**src/rtl/sdram_bridge_pkg.sv**
```systemverilog
// Shared types and widths for the northbridge-to-Avalon SDRAM bridge.
package sdram_bridge_pkg;

    localparam int ADDR_W = 22;
    localparam int DATA_W = 16;
    localparam int BE_W   = 2;

    typedef struct packed {
        logic              we;
        logic [ADDR_W-1:0] addr;
        logic [BE_W-1:0]   be;
        logic [DATA_W-1:0] data;
    } sdram_cmd_t;

    localparam int CMD_W = $bits(sdram_cmd_t);

endpackage

```
**src/rtl/sdram_bridge_if.sv**
```systemverilog
// Bus bundles for the bridge: northbridge request/return port and Avalon-MM master port.
interface sdram_nb_if;
    import sdram_bridge_pkg::*;

    logic [ADDR_W-1:0] az_addr;
    logic [BE_W-1:0]   az_be_n;
    logic [DATA_W-1:0] az_data;
    logic              az_rd_n;
    logic              az_wr_n;
    logic [DATA_W-1:0] za_data;
    logic              za_valid;
    logic              za_waitrequest;

    modport master (
        output az_addr, az_be_n, az_data, az_rd_n, az_wr_n,
        input  za_data, za_valid, za_waitrequest
    );

    modport slave (
        input  az_addr, az_be_n, az_data, az_rd_n, az_wr_n,
        output za_data, za_valid, za_waitrequest
    );
endinterface

interface sdram_avm_if;
    import sdram_bridge_pkg::*;

    logic [ADDR_W-1:0] avm_address;
    logic [BE_W-1:0]   avm_byteenable;
    logic [DATA_W-1:0] avm_writedata;
    logic              avm_read;
    logic              avm_write;
    logic              avm_waitrequest;
    logic [DATA_W-1:0] avm_readdata;
    logic              avm_readdatavalid;

    modport master (
        output avm_address, avm_byteenable, avm_writedata, avm_read, avm_write,
        input  avm_waitrequest, avm_readdata, avm_readdatavalid
    );

    modport slave (
        input  avm_address, avm_byteenable, avm_writedata, avm_read, avm_write,
        output avm_waitrequest, avm_readdata, avm_readdatavalid
    );
endinterface

```
**src/rtl/sdram_bridge_sync_fifo.sv**
```systemverilog
// Show-ahead synchronous FIFO; o_head is the oldest entry whenever o_empty is low.
module sync_fifo #(
    parameter int WIDTH = 8,
    parameter int DEPTH = 4
) (
    input  logic                     clk,
    input  logic                     reset,
    input  logic                     i_push,
    input  logic [WIDTH-1:0]         i_data,
    input  logic                     i_pop,
    output logic [WIDTH-1:0]         o_head,
    output logic                     o_full,
    output logic                     o_empty,
    output logic [$clog2(DEPTH):0]   o_count
);

    localparam int PTR_W = $clog2(DEPTH);
    localparam int CNT_W = PTR_W + 1;

    logic [WIDTH-1:0] r_mem [DEPTH];
    logic [PTR_W-1:0] r_wr_ptr;
    logic [PTR_W-1:0] r_rd_ptr;
    logic [CNT_W-1:0] r_count;
    logic             w_do_push;
    logic             w_do_pop;

    assign o_full    = (r_count == CNT_W'(DEPTH));
    assign o_empty   = (r_count == '0);
    assign o_count   = r_count;
    assign o_head    = r_mem[r_rd_ptr];
    assign w_do_push = i_push && !o_full;
    assign w_do_pop  = i_pop && !o_empty;

    // Storage carries no reset; only pointers and occupancy define validity.
    always_ff @(posedge clk) begin
        if (w_do_push) begin
            r_mem[r_wr_ptr] <= i_data;
        end
    end

    always_ff @(posedge clk or posedge reset) begin
        if (reset) begin
            r_wr_ptr <= '0;
            r_rd_ptr <= '0;
            r_count  <= '0;
        end else begin
            if (w_do_push) begin
                r_wr_ptr <= r_wr_ptr + 1'b1;
            end
            if (w_do_pop) begin
                r_rd_ptr <= r_rd_ptr + 1'b1;
            end
            case ({w_do_push, w_do_pop})
                2'b10:   r_count <= r_count + 1'b1;
                2'b01:   r_count <= r_count - 1'b1;
                default: r_count <= r_count;
            endcase
        end
    end

endmodule

```
**src/rtl/sdram_bridge.sv**
```systemverilog
// Posts northbridge strobes into a command FIFO, drives them as held Avalon requests,
// and returns read data as a registered single-cycle pulse.
module sdram_bridge
    import sdram_bridge_pkg::*;
#(
    parameter int FIFO_DEPTH = 4,
    parameter int MAX_RD     = 2
) (
    input  logic       clk,
    input  logic       reset,
    sdram_nb_if.slave  nb,
    sdram_avm_if.master avm,
    output logic       proto_err
);

    localparam int CNT_W = $clog2(FIFO_DEPTH) + 1;
    localparam int RD_W  = $clog2(MAX_RD + 1);

    logic             w_rd_strobe;
    logic             w_wr_strobe;
    logic             w_both_strobe;
    logic             w_push_req;
    logic             w_push;
    logic             w_pop;
    sdram_cmd_t       w_push_cmd;
    sdram_cmd_t       w_head;
    logic             w_full;
    logic             w_empty;
    logic [CNT_W-1:0] w_count;
    logic             w_rd_gated;
    logic             w_avm_read;
    logic             w_avm_write;
    logic             w_rd_accept;
    logic             w_rd_return;
    logic             w_stray_rdv;

    logic [RD_W-1:0]   r_rd_out;
    logic              r_proto_err;
    logic              r_za_valid;
    logic [DATA_W-1:0] r_za_data;

    assign w_rd_strobe   = !nb.az_rd_n &&  nb.az_wr_n;
    assign w_wr_strobe   =  nb.az_rd_n && !nb.az_wr_n;
    assign w_both_strobe = !nb.az_rd_n && !nb.az_wr_n;
    assign w_push_req    = w_rd_strobe || w_wr_strobe;
    assign w_push        = w_push_req && !w_full;
    assign w_push_cmd    = {w_wr_strobe, nb.az_addr, ~nb.az_be_n, nb.az_data};

    sync_fifo #(
        .WIDTH (CMD_W),
        .DEPTH (FIFO_DEPTH)
    ) u_cmd_fifo (
        .clk     (clk),
        .reset   (reset),
        .i_push  (w_push),
        .i_data  (w_push_cmd),
        .i_pop   (w_pop),
        .o_head  (w_head),
        .o_full  (w_full),
        .o_empty (w_empty),
        .o_count (w_count)
    );

    // A read head stalls at the outstanding limit, and because it stays at the
    // head nothing behind it can overtake.
    assign w_rd_gated  = (r_rd_out == RD_W'(MAX_RD));
    assign w_avm_read  = !w_empty && !w_head.we && !w_rd_gated;
    assign w_avm_write = !w_empty &&  w_head.we;
    assign w_pop       = (w_avm_read || w_avm_write) && !avm.avm_waitrequest;
    assign w_rd_accept = w_avm_read && !avm.avm_waitrequest;
    assign w_rd_return = avm.avm_readdatavalid && (r_rd_out != '0);
    assign w_stray_rdv = avm.avm_readdatavalid && (r_rd_out == '0);

    assign avm.avm_read       = w_avm_read;
    assign avm.avm_write      = w_avm_write;
    assign avm.avm_address    = w_empty ? '0 : w_head.addr;
    assign avm.avm_byteenable = w_empty ? '0 : w_head.be;
    assign avm.avm_writedata  = w_empty ? '0 : w_head.data;

    // One entry of slack absorbs the strobe the northbridge registers before it
    // sees waitrequest rise.
    assign nb.za_waitrequest = (w_count >= CNT_W'(FIFO_DEPTH - 1));
    assign nb.za_valid       = r_za_valid;
    assign nb.za_data        = r_za_data;
    assign proto_err         = r_proto_err;

    always_ff @(posedge clk or posedge reset) begin
        if (reset) begin
            r_rd_out <= '0;
        end else begin
            case ({w_rd_accept, w_rd_return})
                2'b10:   r_rd_out <= r_rd_out + 1'b1;
                2'b01:   r_rd_out <= r_rd_out - 1'b1;
                default: r_rd_out <= r_rd_out;
            endcase
        end
    end

    always_ff @(posedge clk or posedge reset) begin
        if (reset) begin
            r_proto_err <= 1'b0;
        end else if (w_both_strobe || (w_push_req && w_full) || w_stray_rdv) begin
            r_proto_err <= 1'b1;
        end
    end

    always_ff @(posedge clk or posedge reset) begin
        if (reset) begin
            r_za_valid <= 1'b0;
            r_za_data  <= '0;
        end else begin
            r_za_valid <= w_rd_return;
            if (w_rd_return) begin
                r_za_data <= avm.avm_readdata;
            end
        end
    end

endmodule

```
**src/flat_wrapper.sv**
```systemverilog
// flat-port wrapper written by rule: the top's interface ports become plain ports
module sdram_bridge_flat import sdram_bridge_pkg::*;
#(
    parameter int FIFO_DEPTH = 4,
    parameter int MAX_RD     = 2
)
  (clk, reset, proto_err, nb_az_addr, nb_az_be_n, nb_az_data, nb_az_rd_n, nb_az_wr_n, nb_za_data, nb_za_valid, nb_za_waitrequest, avm_avm_address, avm_avm_byteenable, avm_avm_writedata, avm_avm_read, avm_avm_write, avm_avm_waitrequest, avm_avm_readdata, avm_avm_readdatavalid);
  sdram_nb_if nb_i ();
  sdram_avm_if avm_i ();
  input  logic clk;
  input  logic reset;
  output logic proto_err;
  input wire logic [$bits(nb_i.az_addr)-1:0] nb_az_addr;
  input wire logic [$bits(nb_i.az_be_n)-1:0] nb_az_be_n;
  input wire logic [$bits(nb_i.az_data)-1:0] nb_az_data;
  input wire logic [$bits(nb_i.az_rd_n)-1:0] nb_az_rd_n;
  input wire logic [$bits(nb_i.az_wr_n)-1:0] nb_az_wr_n;
  output wire logic [$bits(nb_i.za_data)-1:0] nb_za_data;
  output wire logic [$bits(nb_i.za_valid)-1:0] nb_za_valid;
  output wire logic [$bits(nb_i.za_waitrequest)-1:0] nb_za_waitrequest;
  output wire logic [$bits(avm_i.avm_address)-1:0] avm_avm_address;
  output wire logic [$bits(avm_i.avm_byteenable)-1:0] avm_avm_byteenable;
  output wire logic [$bits(avm_i.avm_writedata)-1:0] avm_avm_writedata;
  output wire logic [$bits(avm_i.avm_read)-1:0] avm_avm_read;
  output wire logic [$bits(avm_i.avm_write)-1:0] avm_avm_write;
  input wire logic [$bits(avm_i.avm_waitrequest)-1:0] avm_avm_waitrequest;
  input wire logic [$bits(avm_i.avm_readdata)-1:0] avm_avm_readdata;
  input wire logic [$bits(avm_i.avm_readdatavalid)-1:0] avm_avm_readdatavalid;
  assign nb_i.az_addr = nb_az_addr;
  assign nb_i.az_be_n = nb_az_be_n;
  assign nb_i.az_data = nb_az_data;
  assign nb_i.az_rd_n = nb_az_rd_n;
  assign nb_i.az_wr_n = nb_az_wr_n;
  assign nb_za_data = nb_i.za_data;
  assign nb_za_valid = nb_i.za_valid;
  assign nb_za_waitrequest = nb_i.za_waitrequest;
  assign avm_avm_address = avm_i.avm_address;
  assign avm_avm_byteenable = avm_i.avm_byteenable;
  assign avm_avm_writedata = avm_i.avm_writedata;
  assign avm_avm_read = avm_i.avm_read;
  assign avm_avm_write = avm_i.avm_write;
  assign avm_i.avm_waitrequest = avm_avm_waitrequest;
  assign avm_i.avm_readdata = avm_avm_readdata;
  assign avm_i.avm_readdatavalid = avm_avm_readdatavalid;
  sdram_bridge #(.FIFO_DEPTH(FIFO_DEPTH), .MAX_RD(MAX_RD)) u_core (.clk(clk), .reset(reset), .nb(nb_i), .avm(avm_i), .proto_err(proto_err));
endmodule
```
**config.mk**
```make
export PLATFORM = asap7
export DESIGN_NAME = sdram_bridge_flat
export DESIGN_NICKNAME = d
export VERILOG_FILES = /design/src/rtl/sdram_bridge_pkg.sv /design/src/rtl/sdram_bridge_if.sv /design/src/rtl/sdram_bridge_sync_fifo.sv /design/src/rtl/sdram_bridge.sv /design/src/flat_wrapper.sv
export SDC_FILE = /design/constraint.sdc
export NUM_CORES = 1
export LEC_CHECK = 0
export ABC_CLOCK_PERIOD_IN_PS = 280
export BUFFER_PORTS_ARGS = -buffer_cell BUFx2_ASAP7_75t_R
export CORE_MARGIN = 0.75
export CORE_UTILIZATION = 48
export CORNER = BC
export CTS_BUF_LIST = BUFx8_ASAP7_75t_R
export CTS_CLUSTER_DIAMETER = 5
export DETAILED_ROUTE_END_ITERATION = 7
export PLACE_DENSITY = 0.69
export SETUP_SLACK_MARGIN = 5.0
export SYNTH_ARGS = -nofsm -noshare
export SYNTH_HDL_FRONTEND = slang
export SYNTH_HIERARCHICAL = 1
export SYNTH_MINIMUM_KEEP_SIZE = 0
export SYNTH_SLANG_ARGS = --single-unit
```
**constraint.sdc**
```tcl
# times in ps, capacitances in fF
create_clock -name clk -period 280 [get_ports clk]
set_input_delay 14 -clock clk [delete_from_list [all_inputs] [get_ports clk]]
set_output_delay 14 -clock clk [all_outputs]
set_load 5 [all_outputs]
```
Yosys cells after proc, flatten, opt, wreduce, memory -nomap -nowiden
Memory sizes are Yosys's and may differ from the RTL's.
Index checks and enable logic that the tools add are counted.
W data, S select, Z words.
- add/sub/neg operators: 6
- reductions and logical operators: 30
- mux-type cells: 7
- bitwise logic cells: 1
- equality and inequality tests: 6
- order comparisons: 1
- operator list (operator ; count):
    $mux W22 ; 1
    $mux W16 ; 1
    $logic_and A1 B1 Y1 ; 14
    $logic_not A1 Y1 ; 7
    $add A2 B1 Y2 const B ; 3
    $eq A2 B2 Y1 const B ; 3
    $pmux W3 S2 ; 1
    $reduce_bool A2 Y1 ; 3
    $eq A2 B1 Y1 const B ; 2
    $logic_or A1 B1 Y1 ; 4
    $pmux W2 S2 ; 1
    $add A3 B1 Y3 const B ; 1
    $eq A3 B3 Y1 const B ; 1
    $ge A3 B2 Y1 const B ; 1
    $logic_not A3 Y1 ; 1
    $sub A3 B1 Y3 const B ; 1
    $logic_not A2 Y1 ; 1
    $mux W1 ; 2
    $mux W2 ; 1
    $not A2 Y2 ; 1
    $sub A2 B1 Y2 const B ; 1
- register bits: 27
- input bits: 62
- bits in writable memories: 164
- memories kept: 1
- output and inout port bits: 61
- logic and storage cells: 59
- memory list (memory ; words ; width ; rd ports ; clocked after memory_dff ; write ports ; line ; source):
    u_core.u_cmd_fifo.r_mem ; 4 ; 41 ; 1 ; 0 ; 1 ; sdram_bridge_sync_fifo.sv:20 ; logic [WIDTH-1:0] r_mem [DEPTH];

Longest topological paths before layout
Gate-level depths: netlist (run 1).
- word-level depth: 9
- mapped depth: 12
- depth with buffers taken out: 10

Hierarchy
Netlist (run 1), hierarchy kept.
- modules (own cells, without submodules) (module ; sequential area each (µm²) ; area each (µm²) ; cells each ; instances):
    sync_fifo ; 50.476 ; 113.695 ; 898 ; 1
    sdram_bridge ; 7.582 ; 18.298 ; 150 ; 1

Worst setup path before layout (run 1)
Ideal clock, no wire load.
- path kind: reg-to-reg
- from: reg u_core.u_cmd_fifo.r_rd_ptr[0]
- to: reg u_core.u_cmd_fifo.r_count[2] (netlist: u_core/u_cmd_fifo/o_count[2])
- clock period less this slack: 272.8 ps
- buffers on the path: 2
- stages on the path, launching flop included: 12
- setup time: 5.9 ps
- data required time: 274.1 ps
- slack: 7.2 ps
- arrival time: 266.9 ps
- path through: DFFASRHQNx1 -> BUFx3 -> BUFx2 -> NAND2x1 -> OA21x2 -> AO21x1 -> NOR2x1 -> AND2x2 -> OA21x2 -> OR3x1 -> OR3x1 -> OA211x2
- RTL lines (what ; line ; source):
    start: declaration ; sdram_bridge_sync_fifo.sv:22 ; logic [PTR_W-1:0] r_rd_ptr;
    start signal: assignment ; sdram_bridge_sync_fifo.sv:51 ; r_rd_ptr <= r_rd_ptr + 1'b1;
    end signal: assignment ; sdram_bridge_sync_fifo.sv:54 ; 2'b10: r_count <= r_count + 1'b1;
    end signal: assignment ; sdram_bridge_sync_fifo.sv:55 ; 2'b01: r_count <= r_count - 1'b1;
    end signal: assignment ; sdram_bridge_sync_fifo.sv:56 ; default: r_count <= r_count;
    end: declaration ; sdram_bridge_sync_fifo.sv:23 ; logic [CNT_W-1:0] r_count;

==> results of run 1 <==
==> state kept, by name, summed over array words and instances, names as in the netlist <==
signal                      flops
u_core/nb.za_data              16
u_core/u_cmd_fifo/r_rd_ptr      2
u_core/u_cmd_fifo/r_mem       164
u_core/u_cmd_fifo/o_count       3
u_core/u_cmd_fifo/r_wr_ptr      2
u_core/proto_err                1
u_core/nb.za_valid              1
u_core/r_rd_out                 2
==> cell families (layout without fill, tap and decap cells) <==
family,count (synthesis),after routing,share of synthesized area [%]
AOI/OAI and AO/OA,317,317,23.2
xor gates and xnor gates,7,7,0.851
adders and majority gates,1,1,0.0994
buffers and inverters,198,454,9.63
DFF,191,191,44.0
other,2,27,0.0663
and+or+nand+nor,332,332,22.2
==> area by class of cell <==
class                           instances  area [um^2]
Fill cell                            1528          114
Multi-Input combinational cell        657         61.2
Sequential cell                       191         58.1
Timing Repair Buffer                  301         23.5
Inverter                              121         5.37
Tap cell                              122         3.56
Clock buffer                           19         3.32
Clock inverter                         13         2.33
Tie cell                               27         1.18
==> through the flow <==
stage	total power (W)	utilization [%]	hold WS, ps
3_5_place_dp	0.00594	51.8	26.2
3_3_place_gp	0.00593	51.8	25.5
5_1_grt	0.00700	58.2	0.165
4_1_cts	0.00676	58.0	0.0771
2_1_floorplan	0.00545	-	11.4
6_report	0.00677	58.2	0.216
==> power by group through the flow <==
stage	combinational (W)	clock (W)	sequential [W]
finish	0.00375	0.000778	0.00224
global route	0.00392	0.000814	0.00227
CTS	0.00372	0.000785	0.00226
detailed placement	0.00365	0	0.00229
global placement	0.00364	0	0.00229
floorplan	0.00319	0	0.00226
==> synthesized netlist by cell type, drive strengths merged <==
library cell | number | share of area, %
MAJ | 1 | 0.099
TIEHI | 2 | 0.066
NOR2 | 86 | 5.7
DFFASRHQN | 27 | 7.8
AO21 | 209 | 14
XNOR2 | 5 | 0.61
OA21 | 59 | 4.6
OA211 | 48 | 4.2
INV | 121 | 4.1
AND2 | 47 | 3.1
BUF | 77 | 5.6
AND3 | 85 | 5.6
OR2 | 17 | 1.1
AO32 | 1 | 0.088
XOR2 | 2 | 0.24
NAND2 | 90 | 6.1
OR5 | 1 | 0.088
OR3 | 5 | 0.33
DFFHQN | 164 | 36
OR4 | 1 | 0.077
==> tightest hold or removal path, cell delays in order <==
cell    delay [ps]
BUFx2           10
BUFx2           15
AND3x1          12
AO21x2          14
==> final timing paths <==
path                       slack [ps]                             end                          start  depth (start not counted)
max in group asynchronous         254           u_core/nb.za_data[12]                          reset                          3
hold / removal                    0.2  u_core/u_cmd_fifo/r_mem[1][33]                 nb_az_addr[15]                          4
setup reg to reg                   17    u_core/u_cmd_fifo/o_count[1]  u_core/u_cmd_fifo/r_rd_ptr[0]                         10
hold reg to reg                    45   u_core/u_cmd_fifo/r_mem[3][5]  u_core/u_cmd_fifo/r_mem[3][5]                          2
min in group asynchronous           2    u_core/u_cmd_fifo/o_count[2]                          reset                          5
setup / recovery                  -12              avm_avm_address[3]  u_core/u_cmd_fifo/r_rd_ptr[0]                          6
==> layer usage <==
metal | wire [um] | vias to the layer above | track usage (%)
M4 | 213 | 84 | 2.50
M3 | 1360 | 518 | 21.5
M5 | 58 | 0 | 2.07
M2 | 1110 | 5260 | 24.1
M6 | 0 | 0 | 0
M7 | 0 | - | 0
M1 | - | 3927 | -
==> what timing repair did <==
| item | CTS | global route |
|---|---|---|
| gates resized for setup | 4 | 5 |
| setup buffers | 0 | 6 |
| hold buffers | 148 | 1 |
| endpoints found under the setup margin | 19 | 40 |
| pin swaps | 0 | 0 |
| endpoints found under the hold margin | 207 | 1 |
==> impl_metrics.env, run 1 <==
export IMPL_synth_distinct_cells=27
export IMPL_vdd_drop_max_mv=19.1
export IMPL_grt_usage_pct=10.3
export IMPL_power_leakage_nw=94.5
export IMPL_finalInstanceArea_um2=158
export IMPL_grt_overflow=0
export IMPL_cp_slowest_cell="DFFASRHQNx1"
export IMPL_start_util_pct=48.5
export IMPL_startpoint_type="flop"
export IMPL_ant_nets=0
export IMPL_cts_tree="done"
export IMPL_cts_buffer_depth=2
export IMPL_drt_iter0_markers=171
export IMPL_portBuffers=122
export IMPL_fin_ws_ps=-12.3
export IMPL_place_area_um2=141
export IMPL_pwr_share_seq_pct=33.1
export IMPL_pwr_share_comb_pct=55.4
export IMPL_vias_per_cell=6.75
export IMPL_synth_area_um2=132
export IMPL_end_kind="primary output"
export IMPL_p_int_w=0.00415
export IMPL_n_antenna_cell=0
export IMPL_maxCapViolations=0
export IMPL_setup_violations=8
export IMPL_remaining_drc_errors=0
export IMPL_drt_total_wl_um=2730
export IMPL_maxSlewHeadroom_pct=58.3
export IMPL_layout_commonest_cell="BUFx2"
export IMPL_grt_pass1_wl_um=4350
export IMPL_cts_buffers=17
export IMPL_fin_setup_tns_ps=-65.5
export IMPL_slew_violations=0
export IMPL_num_io_pins=123
export IMPL_syn_avg_cell_area_um2=0.126
export IMPL_coreArea_um2=272
export IMPL_rsz0062_at_grt="yes"
export IMPL_die_area_um2=327
export IMPL_floorplan_rows=61
export IMPL_dr_pass1_iters=3
export IMPL_drive_gt1_share_pct=42.1
export IMPL_status="complete, but fails checks"
export IMPL_p_sw_w=0.00262
export IMPL_syn_inst=1048
export IMPL_cp_required_ps=266
export IMPL_layout_common_cells="271 x BUFx2, 168 x AO21x1, 164 x DFFHQNx1"
export IMPL_switching_share_pct=38.7
export IMPL_die_x_um=18.1
export IMPL_fin_crit_ps=292
export IMPL_area_growth_syn_to_layout_pct=20.1
export IMPL_place_inst=1264
export IMPL_critPathMaxStageDelay_ps=59
export IMPL_hpwl_um=1580
export IMPL_clock_sinks=191
export IMPL_clockPowerShare_pct=11.5
export IMPL_fin_nets=1378
export IMPL_vias=9789
export IMPL_instances_no_fill=1451
export IMPL_htreeDepth=4
export IMPL_ys_warnings_count=34
export IMPL_grt_pass1_vias=9064
export IMPL_ys_seq_elements=191
export IMPL_cp_cell_sequence="BUFx16f, NAND2x1, OA21x2, AO21x1, AND2x2, BUFx2"
export IMPL_skew_ps=3.77
export IMPL_place_gp_congestion=0.530
export IMPL_hold_viol=0
export IMPL_critPathTopFamily="flip-flops"
export IMPL_fmax_mhz=3420
export IMPL_crit_type="reg2out"
export IMPL_path_max_fanout=89
export IMPL_grt_max_degree=90
export IMPL_hold_path_class="in2reg"
export IMPL_power_density_nw_per_um2=42700
export IMPL_cp_num_buf_inv=2
export IMPL_dpl_worst_slack_ps=23.6
export IMPL_path_clk_slew_ps=18
export IMPL_ys_seq_area_share_pct=44.0
export IMPL_violations="negative setup slack"
export IMPL_tightest_slew_ps=134
export IMPL_cp_arrival_ps=278
export IMPL_root_buffer="BUFx8"
export IMPL_chipHeight_um=18.1
export IMPL_wl_per_cell_um=1.88
export IMPL_post_route_period_util_pct=104
export IMPL_clk_latency_ps=50
Note: power is estimated with default switching activity, not from simulation.
==> inputs of run 2 (changes only) <==
--- a/config.mk
+++ b/config.mk
@@ -7,16 +7,16 @@
 export LEC_CHECK = 0
 export ABC_CLOCK_PERIOD_IN_PS = 280
 export BUFFER_PORTS_ARGS = -buffer_cell BUFx2_ASAP7_75t_R
+export CELL_PAD_IN_SITES_DETAIL_PLACEMENT = 0
+export CELL_PAD_IN_SITES_GLOBAL_PLACEMENT = 1
 export CORE_MARGIN = 0.75
 export CORE_UTILIZATION = 48
 export CORNER = BC
 export CTS_BUF_LIST = BUFx8_ASAP7_75t_R
 export CTS_CLUSTER_DIAMETER = 5
 export DETAILED_ROUTE_END_ITERATION = 7
-export PLACE_DENSITY = 0.69
+export PLACE_DENSITY_LB_ADDON = 0.1
 export SETUP_SLACK_MARGIN = 5.0
 export SYNTH_ARGS = -nofsm -noshare
 export SYNTH_HDL_FRONTEND = slang
-export SYNTH_HIERARCHICAL = 1
-export SYNTH_MINIMUM_KEEP_SIZE = 0
 export SYNTH_SLANG_ARGS = --single-unit
==> run 2 against run 1 <==
  * Maximum frequency up 4.3%
  * Highest routed layer unchanged
  * Non-clock buffer count down 17
  * Wire length down 8.8%
  * Critical endpoint is now avm_avm_address[17]
  * Core utilization down 1.6 points
  * Largest cell class unchanged
  * The run ends with negative hold slack, negative setup slack unresolved
  * Setup slack better by 12 ps
  * Global-route usage down 0.91 points
  * Sequential share of layout area up 1.0 points
==> impl_metrics.env, run 2 <==
export IMPL_layout_common_cells="260 x BUFx2, 164 x DFFHQNx1, 122 x NOR2x1"
export IMPL_synth_distinct_cells=33
export IMPL_clockPowerShare_pct=10.9
export IMPL_regArea_um2=58.1
export IMPL_post_route_period_util_pct=100
export IMPL_place_gp_congestion=0.531
export IMPL_cp_arrival_ps=266
export IMPL_fin_ws_ps=-0.374
export IMPL_startpoint_type="flop"
export IMPL_synth_comb_area_leader="compound AO/OA/AOI/OAI gates"
export IMPL_synthArstFlopShare_pct=14.1
export IMPL_power_leakage_nw=89.5
export IMPL_drt_total_wl_um=2490
export IMPL_yosysMostFrequentCell="DFFHQNx1"
export IMPL_crit_type="reg2out"
export IMPL_synthTopCellsByCount="164 x DFFHQNx1, 122 x NOR2x1, 116 x INVx1"
export IMPL_fin_crit_ps=280
export IMPL_status="complete, but fails checks"
export IMPL_largest_register="u_core.u_cmd_fifo.r_mem"
export IMPL_pwr_share_comb_pct=54.0
export IMPL_yosys_top_cells_area="DFFHQNx1 36%, NOR2x1 8.1%, DFFASRHQNx1 7.8%"
export IMPL_syn_inst=999
export IMPL_drt_iter0_markers=211
export IMPL_violations="negative hold slack, negative setup slack"
export IMPL_tightest_slew_ps=171
export IMPL_hpwl_um=1530
export IMPL_fin_util_pct=56.7
export IMPL_grt_usage_pct=9.38
export IMPL_setup_violations=1
export IMPL_cp_required_ps=266
export IMPL_cts_buffer_depth=2
export IMPL_clock_sinks=191
export IMPL_fmax_mhz=3570
export IMPL_multi_input_area_um2=59.9
export IMPL_largest_reg_flops=164
export IMPL_synthXorXnorAreaFrac_pct=1.12
export IMPL_layout_commonest_cell="BUFx2"
export IMPL_dr_pass1_iters=3
export IMPL_fin_setup_tns_ps=-0.374
export IMPL_p_int_w=0.00408
export IMPL_maxCapViolations=0
export IMPL_floorplan_rows=61
export IMPL_synth_compound_area_share_pct=25.7
export IMPL_power_density_nw_per_um2=42800
export IMPL_synth_top_area_share_pct=36.3
export IMPL_synth_fa_ha_area_share_pct=0.0997
export IMPL_skew_ps=3.94
export IMPL_remaining_drc_errors=0
export IMPL_die_x_um=18.1
export IMPL_ys_seq_elements=191
export IMPL_clk_latency_ps=50
export IMPL_grt_overflow=0
export IMPL_grt_pass1_wl_um=3970
export IMPL_htreeDepth=4
export IMPL_n_antenna_cell=0
export IMPL_drive_gt1_share_pct=47.3
export IMPL_cts_buffers=17
export IMPL_p_total_w=0.00660
export IMPL_finalInstanceArea_um2=154
export IMPL_ys_warnings_count=1
export IMPL_p_sw_w=0.00251
export IMPL_pwr_share_seq_pct=35.1
export IMPL_cts_tree="done"
export IMPL_grt_max_degree=77
export IMPL_synthSimpleGateAreaFrac_pct=18.6
export IMPL_syn_avg_cell_area_um2=0.132
export IMPL_fin_nets=1316
export IMPL_chipHeight_um=18.1
export IMPL_end_kind="primary output"
export IMPL_synth_area_um2=132
export IMPL_slew_violations=0
export IMPL_hold_path_class="in2reg"
export IMPL_vias_per_cell=6.51
export IMPL_hold_viol=1
export IMPL_switching_share_pct=38.1
export IMPL_ant_nets=0
export IMPL_maxSlewHeadroom_pct=46.6
export IMPL_synth_ff_type="DFFHQNx1"
export IMPL_vias=9048
export IMPL_place_area_um2=139
export IMPL_fin_hold_ws_ps=-0.240
export IMPL_vdd_drop_max_mv=17.2
export IMPL_coreArea_um2=272
export IMPL_portBuffers=122
export IMPL_area_growth_syn_to_layout_pct=17.2
export IMPL_path_max_fanout=55
export IMPL_start_util_pct=48.3
export IMPL_grt_pass1_vias=8392
export IMPL_rsz0062_at_grt="no"
export IMPL_wl_per_cell_um=1.79
export IMPL_root_buffer="BUFx8"
export IMPL_die_area_um2=326
export IMPL_fill_cells=1565
export IMPL_path_clk_slew_ps=18
export IMPL_yosysTopAreaCell="DFFHQNx1"
export IMPL_ys_seq_area_share_pct=44.1
export IMPL_num_io_pins=123
[run 2: cell count changes after synthesis, sizes merged, moves of 11 or more]
cell   previous run  this run
AO21            209       173
OA211            48        81
OA21             59        70
NOR2             86       122
OR2              17         5
AND3             85         8
[run 2: logic make-up after synthesis]
group / after synthesis
AOI/OAI and AO/OA: 331
and+or+nand+nor: 276
DFF: 191
buffers and inverters: 190
xor gates and xnor gates: 9
adders and majority gates: 1
other: 1
[run 2: cell type report]
cell class                      instances  area share (%)
Multi-Input combinational cell        617            38.9
Sequential cell                       191            37.7
Timing Repair Buffer                  284            13.9
Inverter                              116            3.29
Tap cell                              122            2.31
Clock buffer                           17            1.93
Clock inverter                         15            1.30
Tie cell                               27           0.766
[run 2: stage by stage]
step / std cells / setup slack, ps
2_1_floorplan: 1025 / 81.0
3_3_place_gp: 1218 / 50.8
3_5_place_dp: 1218 / 48.1
4_1_cts: 1379 / 15.2
5_1_grt: 1389 / 7.16
6_report: 1389 / -0.374
[run 2: final timing paths]
path / depth (start not counted) / startpoint / slack, ps / endpoint
worst max register to register: 6 / u_core.u_cmd_fifo.o_count[0] / 50 / u_core.u_cmd_fifo.r_mem[3][15]
worst min register to register: 2 / u_core.u_cmd_fifo.r_mem[1][23] / 45 / u_core.u_cmd_fifo.r_mem[1][23]
worst min-delay path: 4 / nb_az_addr[0] / -0.2 / u_core.u_cmd_fifo.r_mem[1][18]
max in group asynchronous: 2 / reset / 246 / u_core.u_cmd_fifo.r_wr_ptr[1]
worst max-delay path: 6 / u_core.u_cmd_fifo.r_rd_ptr[0] / -0.4 / avm_avm_address[17]
min in group asynchronous: 2 / reset / 6 / u_core.nb.za_data[15]
[run 2: power groups by stage]
stage               Combinational [W]  Sequential (W)  Clock (W)
floorplan                     0.00312         0.00232          0
global placement              0.00350         0.00236          0
detailed placement            0.00351         0.00236          0
CTS                           0.00357         0.00232   0.000731
global route                  0.00372         0.00235   0.000758
finish                        0.00356         0.00232   0.000718
[run 2: routing by layer]
layer	wire length, um	global-route usage, %
M7	0	0
M4	135	2.11
M6	0	0
M5	59	1.99
M2	1100	22.8
M3	1190	18.9
[run 2: worst max-delay path: stages, from the launching register on]
cell and delay, ps:
DFFASRHQNx1 53, BUFx3 21, BUFx6f 18, NAND2x1 26, OA211x2 23, OA21x2 17, BUFx2 19
[run 2: what timing repair did]
| item | CTS | global route |
|---|---|---|
| hold endpoints to repair | 176 | 9 |
| setup buffers | 0 | 1 |
| hold buffers | 129 | 9 |
| setup endpoints to repair | 0 | 6 |
| resized for setup | 0 | 0 |
==> inputs of run 3 (changes only) <==
--- a/config.mk
+++ b/config.mk
@@ -10,9 +10,9 @@
 export CELL_PAD_IN_SITES_DETAIL_PLACEMENT = 0
 export CELL_PAD_IN_SITES_GLOBAL_PLACEMENT = 1
 export CORE_MARGIN = 0.75
-export CORE_UTILIZATION = 48
+export CORE_UTILIZATION = 47
 export CORNER = BC
-export CTS_BUF_LIST = BUFx8_ASAP7_75t_R
+export CTS_BUF_LIST = BUFx16f_ASAP7_75t_R
 export CTS_CLUSTER_DIAMETER = 5
 export DETAILED_ROUTE_END_ITERATION = 7
 export PLACE_DENSITY_LB_ADDON = 0.1
==> run 3 against run 2 <==
  * The flow finishes with violations (negative setup slack)
  * Global-route usage shrank 0.18 points
  * First-iteration DRC count is 14% lower
  * Register-to-register slack worse by 7 ps
  * Critical path depth is 1 lower
  * Via count shrank 0.31%
  * Wire length down 0.84%
  * Core utilization up 0.59 points
==> impl_metrics.env, run 3 (synthesis gave the netlist of run 2 again) <==
export IMPL_ant_nets=0
export IMPL_end_kind="primary output"
export IMPL_cts_buffer_depth=2
export IMPL_floorplan_rows=61
export IMPL_post_route_period_util_pct=109
export IMPL_cts_tree="done"
export IMPL_root_buffer="BUFx16f"
export IMPL_path_max_fanout=130
export IMPL_fin_nets=1310
export IMPL_slew_violations=0
export IMPL_rsz0062_at_grt="no"
export IMPL_setup_violations=29
export IMPL_vias_per_cell=6.52
export IMPL_fill_cells=1535
export IMPL_grt_usage_pct=9.20
export IMPL_cp_arrival_ps=291
export IMPL_status="complete, but fails checks"
export IMPL_portBuffers=122
export IMPL_chipHeight_um=18.2
export IMPL_die_x_um=18.2
export IMPL_fin_crit_ps=305
export IMPL_largest_reg_flops=164
export IMPL_skew_ps=5.85
export IMPL_grt_pass1_wl_um=3950
export IMPL_wl_m4_um=146
export IMPL_grt_pass1_vias=8376
export IMPL_m3_length_um=1150
export IMPL_tightest_slew_ps=195
export IMPL_pwr_share_comb_pct=51.0
export IMPL_power_leakage_nw=93.2
export IMPL_drt_total_wl_um=2470
export IMPL_hold_path_class="in2reg"
export IMPL_clock_sinks=191
export IMPL_layout_common_cells="254 x BUFx2, 164 x DFFHQNx1, 122 x NOR2x1"
export IMPL_dr_pass1_iters=4
export IMPL_maxCapViolations=0
export IMPL_maxSlewHeadroom_pct=39.1
export IMPL_layout_commonest_cell="BUFx2"
export IMPL_n_antenna_cell=0
export IMPL_pwr_share_seq_pct=33.2
export IMPL_hold_viol=0
export IMPL_num_io_pins=123
export IMPL_htreeDepth=4
export IMPL_m2_length_um=1110
export IMPL_fin_util_pct=57.2
export IMPL_crit_type="reg2out"
export IMPL_clockPowerShare_pct=15.9
export IMPL_startpoint_type="flop"
export IMPL_fmax_mhz=3280
export IMPL_fin_setup_tns_ps=-563
export IMPL_drt_iter0_markers=182
export IMPL_power_density_nw_per_um2=44600
export IMPL_start_util_pct=47.9
export IMPL_remaining_drc_errors=0
export IMPL_coreArea_um2=275
export IMPL_fin_ws_ps=-24.7
export IMPL_hpwl_um=1530
export IMPL_place_gp_congestion=0.539
export IMPL_finalInstanceArea_um2=157
export IMPL_path_clk_slew_ps=13
export IMPL_drive_gt1_share_pct=47.0
export IMPL_p_sw_w=0.00257
export IMPL_p_total_w=0.00702
export IMPL_wl_per_cell_um=1.79
export IMPL_switching_share_pct=36.6
export IMPL_area_growth_syn_to_layout_pct=19.6
export IMPL_cp_required_ps=266
export IMPL_place_area_um2=140
export IMPL_violations="negative setup slack"
export IMPL_clk_latency_ps=49
export IMPL_grt_overflow=0
export IMPL_die_area_um2=332
export IMPL_vdd_drop_max_mv=17.2
export IMPL_cts_buffers=17
export IMPL_cts_setup_buffers=0
export IMPL_grt_max_degree=131
export IMPL_largest_register="u_core.u_cmd_fifo.r_mem"
export IMPL_vias=9020
export IMPL_p_int_w=0.00445
==> run 3: cell types whose count changed in the layout (fill, tap and decap cells not counted), sizes merged <==
cell	before	now
BUF	301	297
INV	128	125
CKINVDC	3	4
==> run 3: power groups by stage <==
stage          registers, W  logic [W]  clock network [W]
5_1_grt             0.00236    0.00372            0.00116
4_1_cts             0.00233    0.00357            0.00113
6_report            0.00233    0.00358            0.00112
3_3_place_gp        0.00236    0.00351                  0
2_1_floorplan       0.00232    0.00312                  0
3_5_place_dp        0.00236    0.00352                  0
==> run 3: worst max-delay path, cell delays in order, from the launching register on <==
cell and delay, ps:
DFFASRHQNx1 58, BUFx24 32, NAND2x1 34, OA211x2 24
OA21x2 17, BUFx2 19
==> run 3: metrics by stage <==
stage | cells | hold slack, ps | worst slack, ps
after floorplan | 1025 | 17.6 | 81.0
after global placement | 1219 | 30.4 | 50.0
after detailed placement | 1219 | 30.5 | 47.1
after CTS | 1383 | 0.0351 | 7.68
after global routing | 1383 | 0.681 | 7.02
final | 1383 | 2.37 | -24.7
==> run 3: final timing paths <==
check	startpoint	end	slack, ps	cells after the start
min	nb_az_addr[14]	u_core.u_cmd_fifo.r_mem[1][32]	2	4
max	u_core.u_cmd_fifo.r_rd_ptr[0]	avm_avm_address[3]	-25	5
min reg2reg	u_core.u_cmd_fifo.r_mem[1][8]	u_core.u_cmd_fifo.r_mem[1][8]	45	2
max in group asynchronous	reset	u_core.u_cmd_fifo.o_count[0]	241	2
min in group asynchronous	reset	u_core.nb.za_data[10]	6	2
max reg2reg	u_core.u_cmd_fifo.o_count[0]	u_core.u_cmd_fifo.r_mem[3][37]	42	6
==> run 3: layout make-up <==
| type | count | area [um^2] | share of cell area (%) |
|---|---|---|---|
| Inverter | 116 | 5.07 | 3.23 |
| Sequential cell | 191 | 58.1 | 36.9 |
| Tie cell | 27 | 1.18 | 0.751 |
| Clock buffer | 19 | 6.09 | 3.87 |
| Timing Repair Buffer | 278 | 21.4 | 13.6 |
| Multi-Input combinational cell | 617 | 60.0 | 38.1 |
| Tap cell | 122 | 3.56 | 2.26 |
| Clock inverter | 13 | 2.03 | 1.29 |
==> run 3: repair_timing <==
action	4_1_cts	5_1_grt
endpoints found under the hold margin	176	0
endpoints found under the setup margin	0	14
hold buffers	132	0
resized for setup	0	1
==> run 3: metal layers <==
| metal | GRT usage, % | vias up | part of all wire, % |
|---|---|---|---|
| M6 | 0 | 0 | 0 |
| M5 | 2.26 | 0 | 2.5 |
| M3 | 18.2 | 331 | 47 |
| M7 | 0 | - | 0 |
| M4 | 2.06 | 88 | 5.9 |
| M1 | - | 3725 | - |
| M2 | 22.5 | 4876 | 45 |
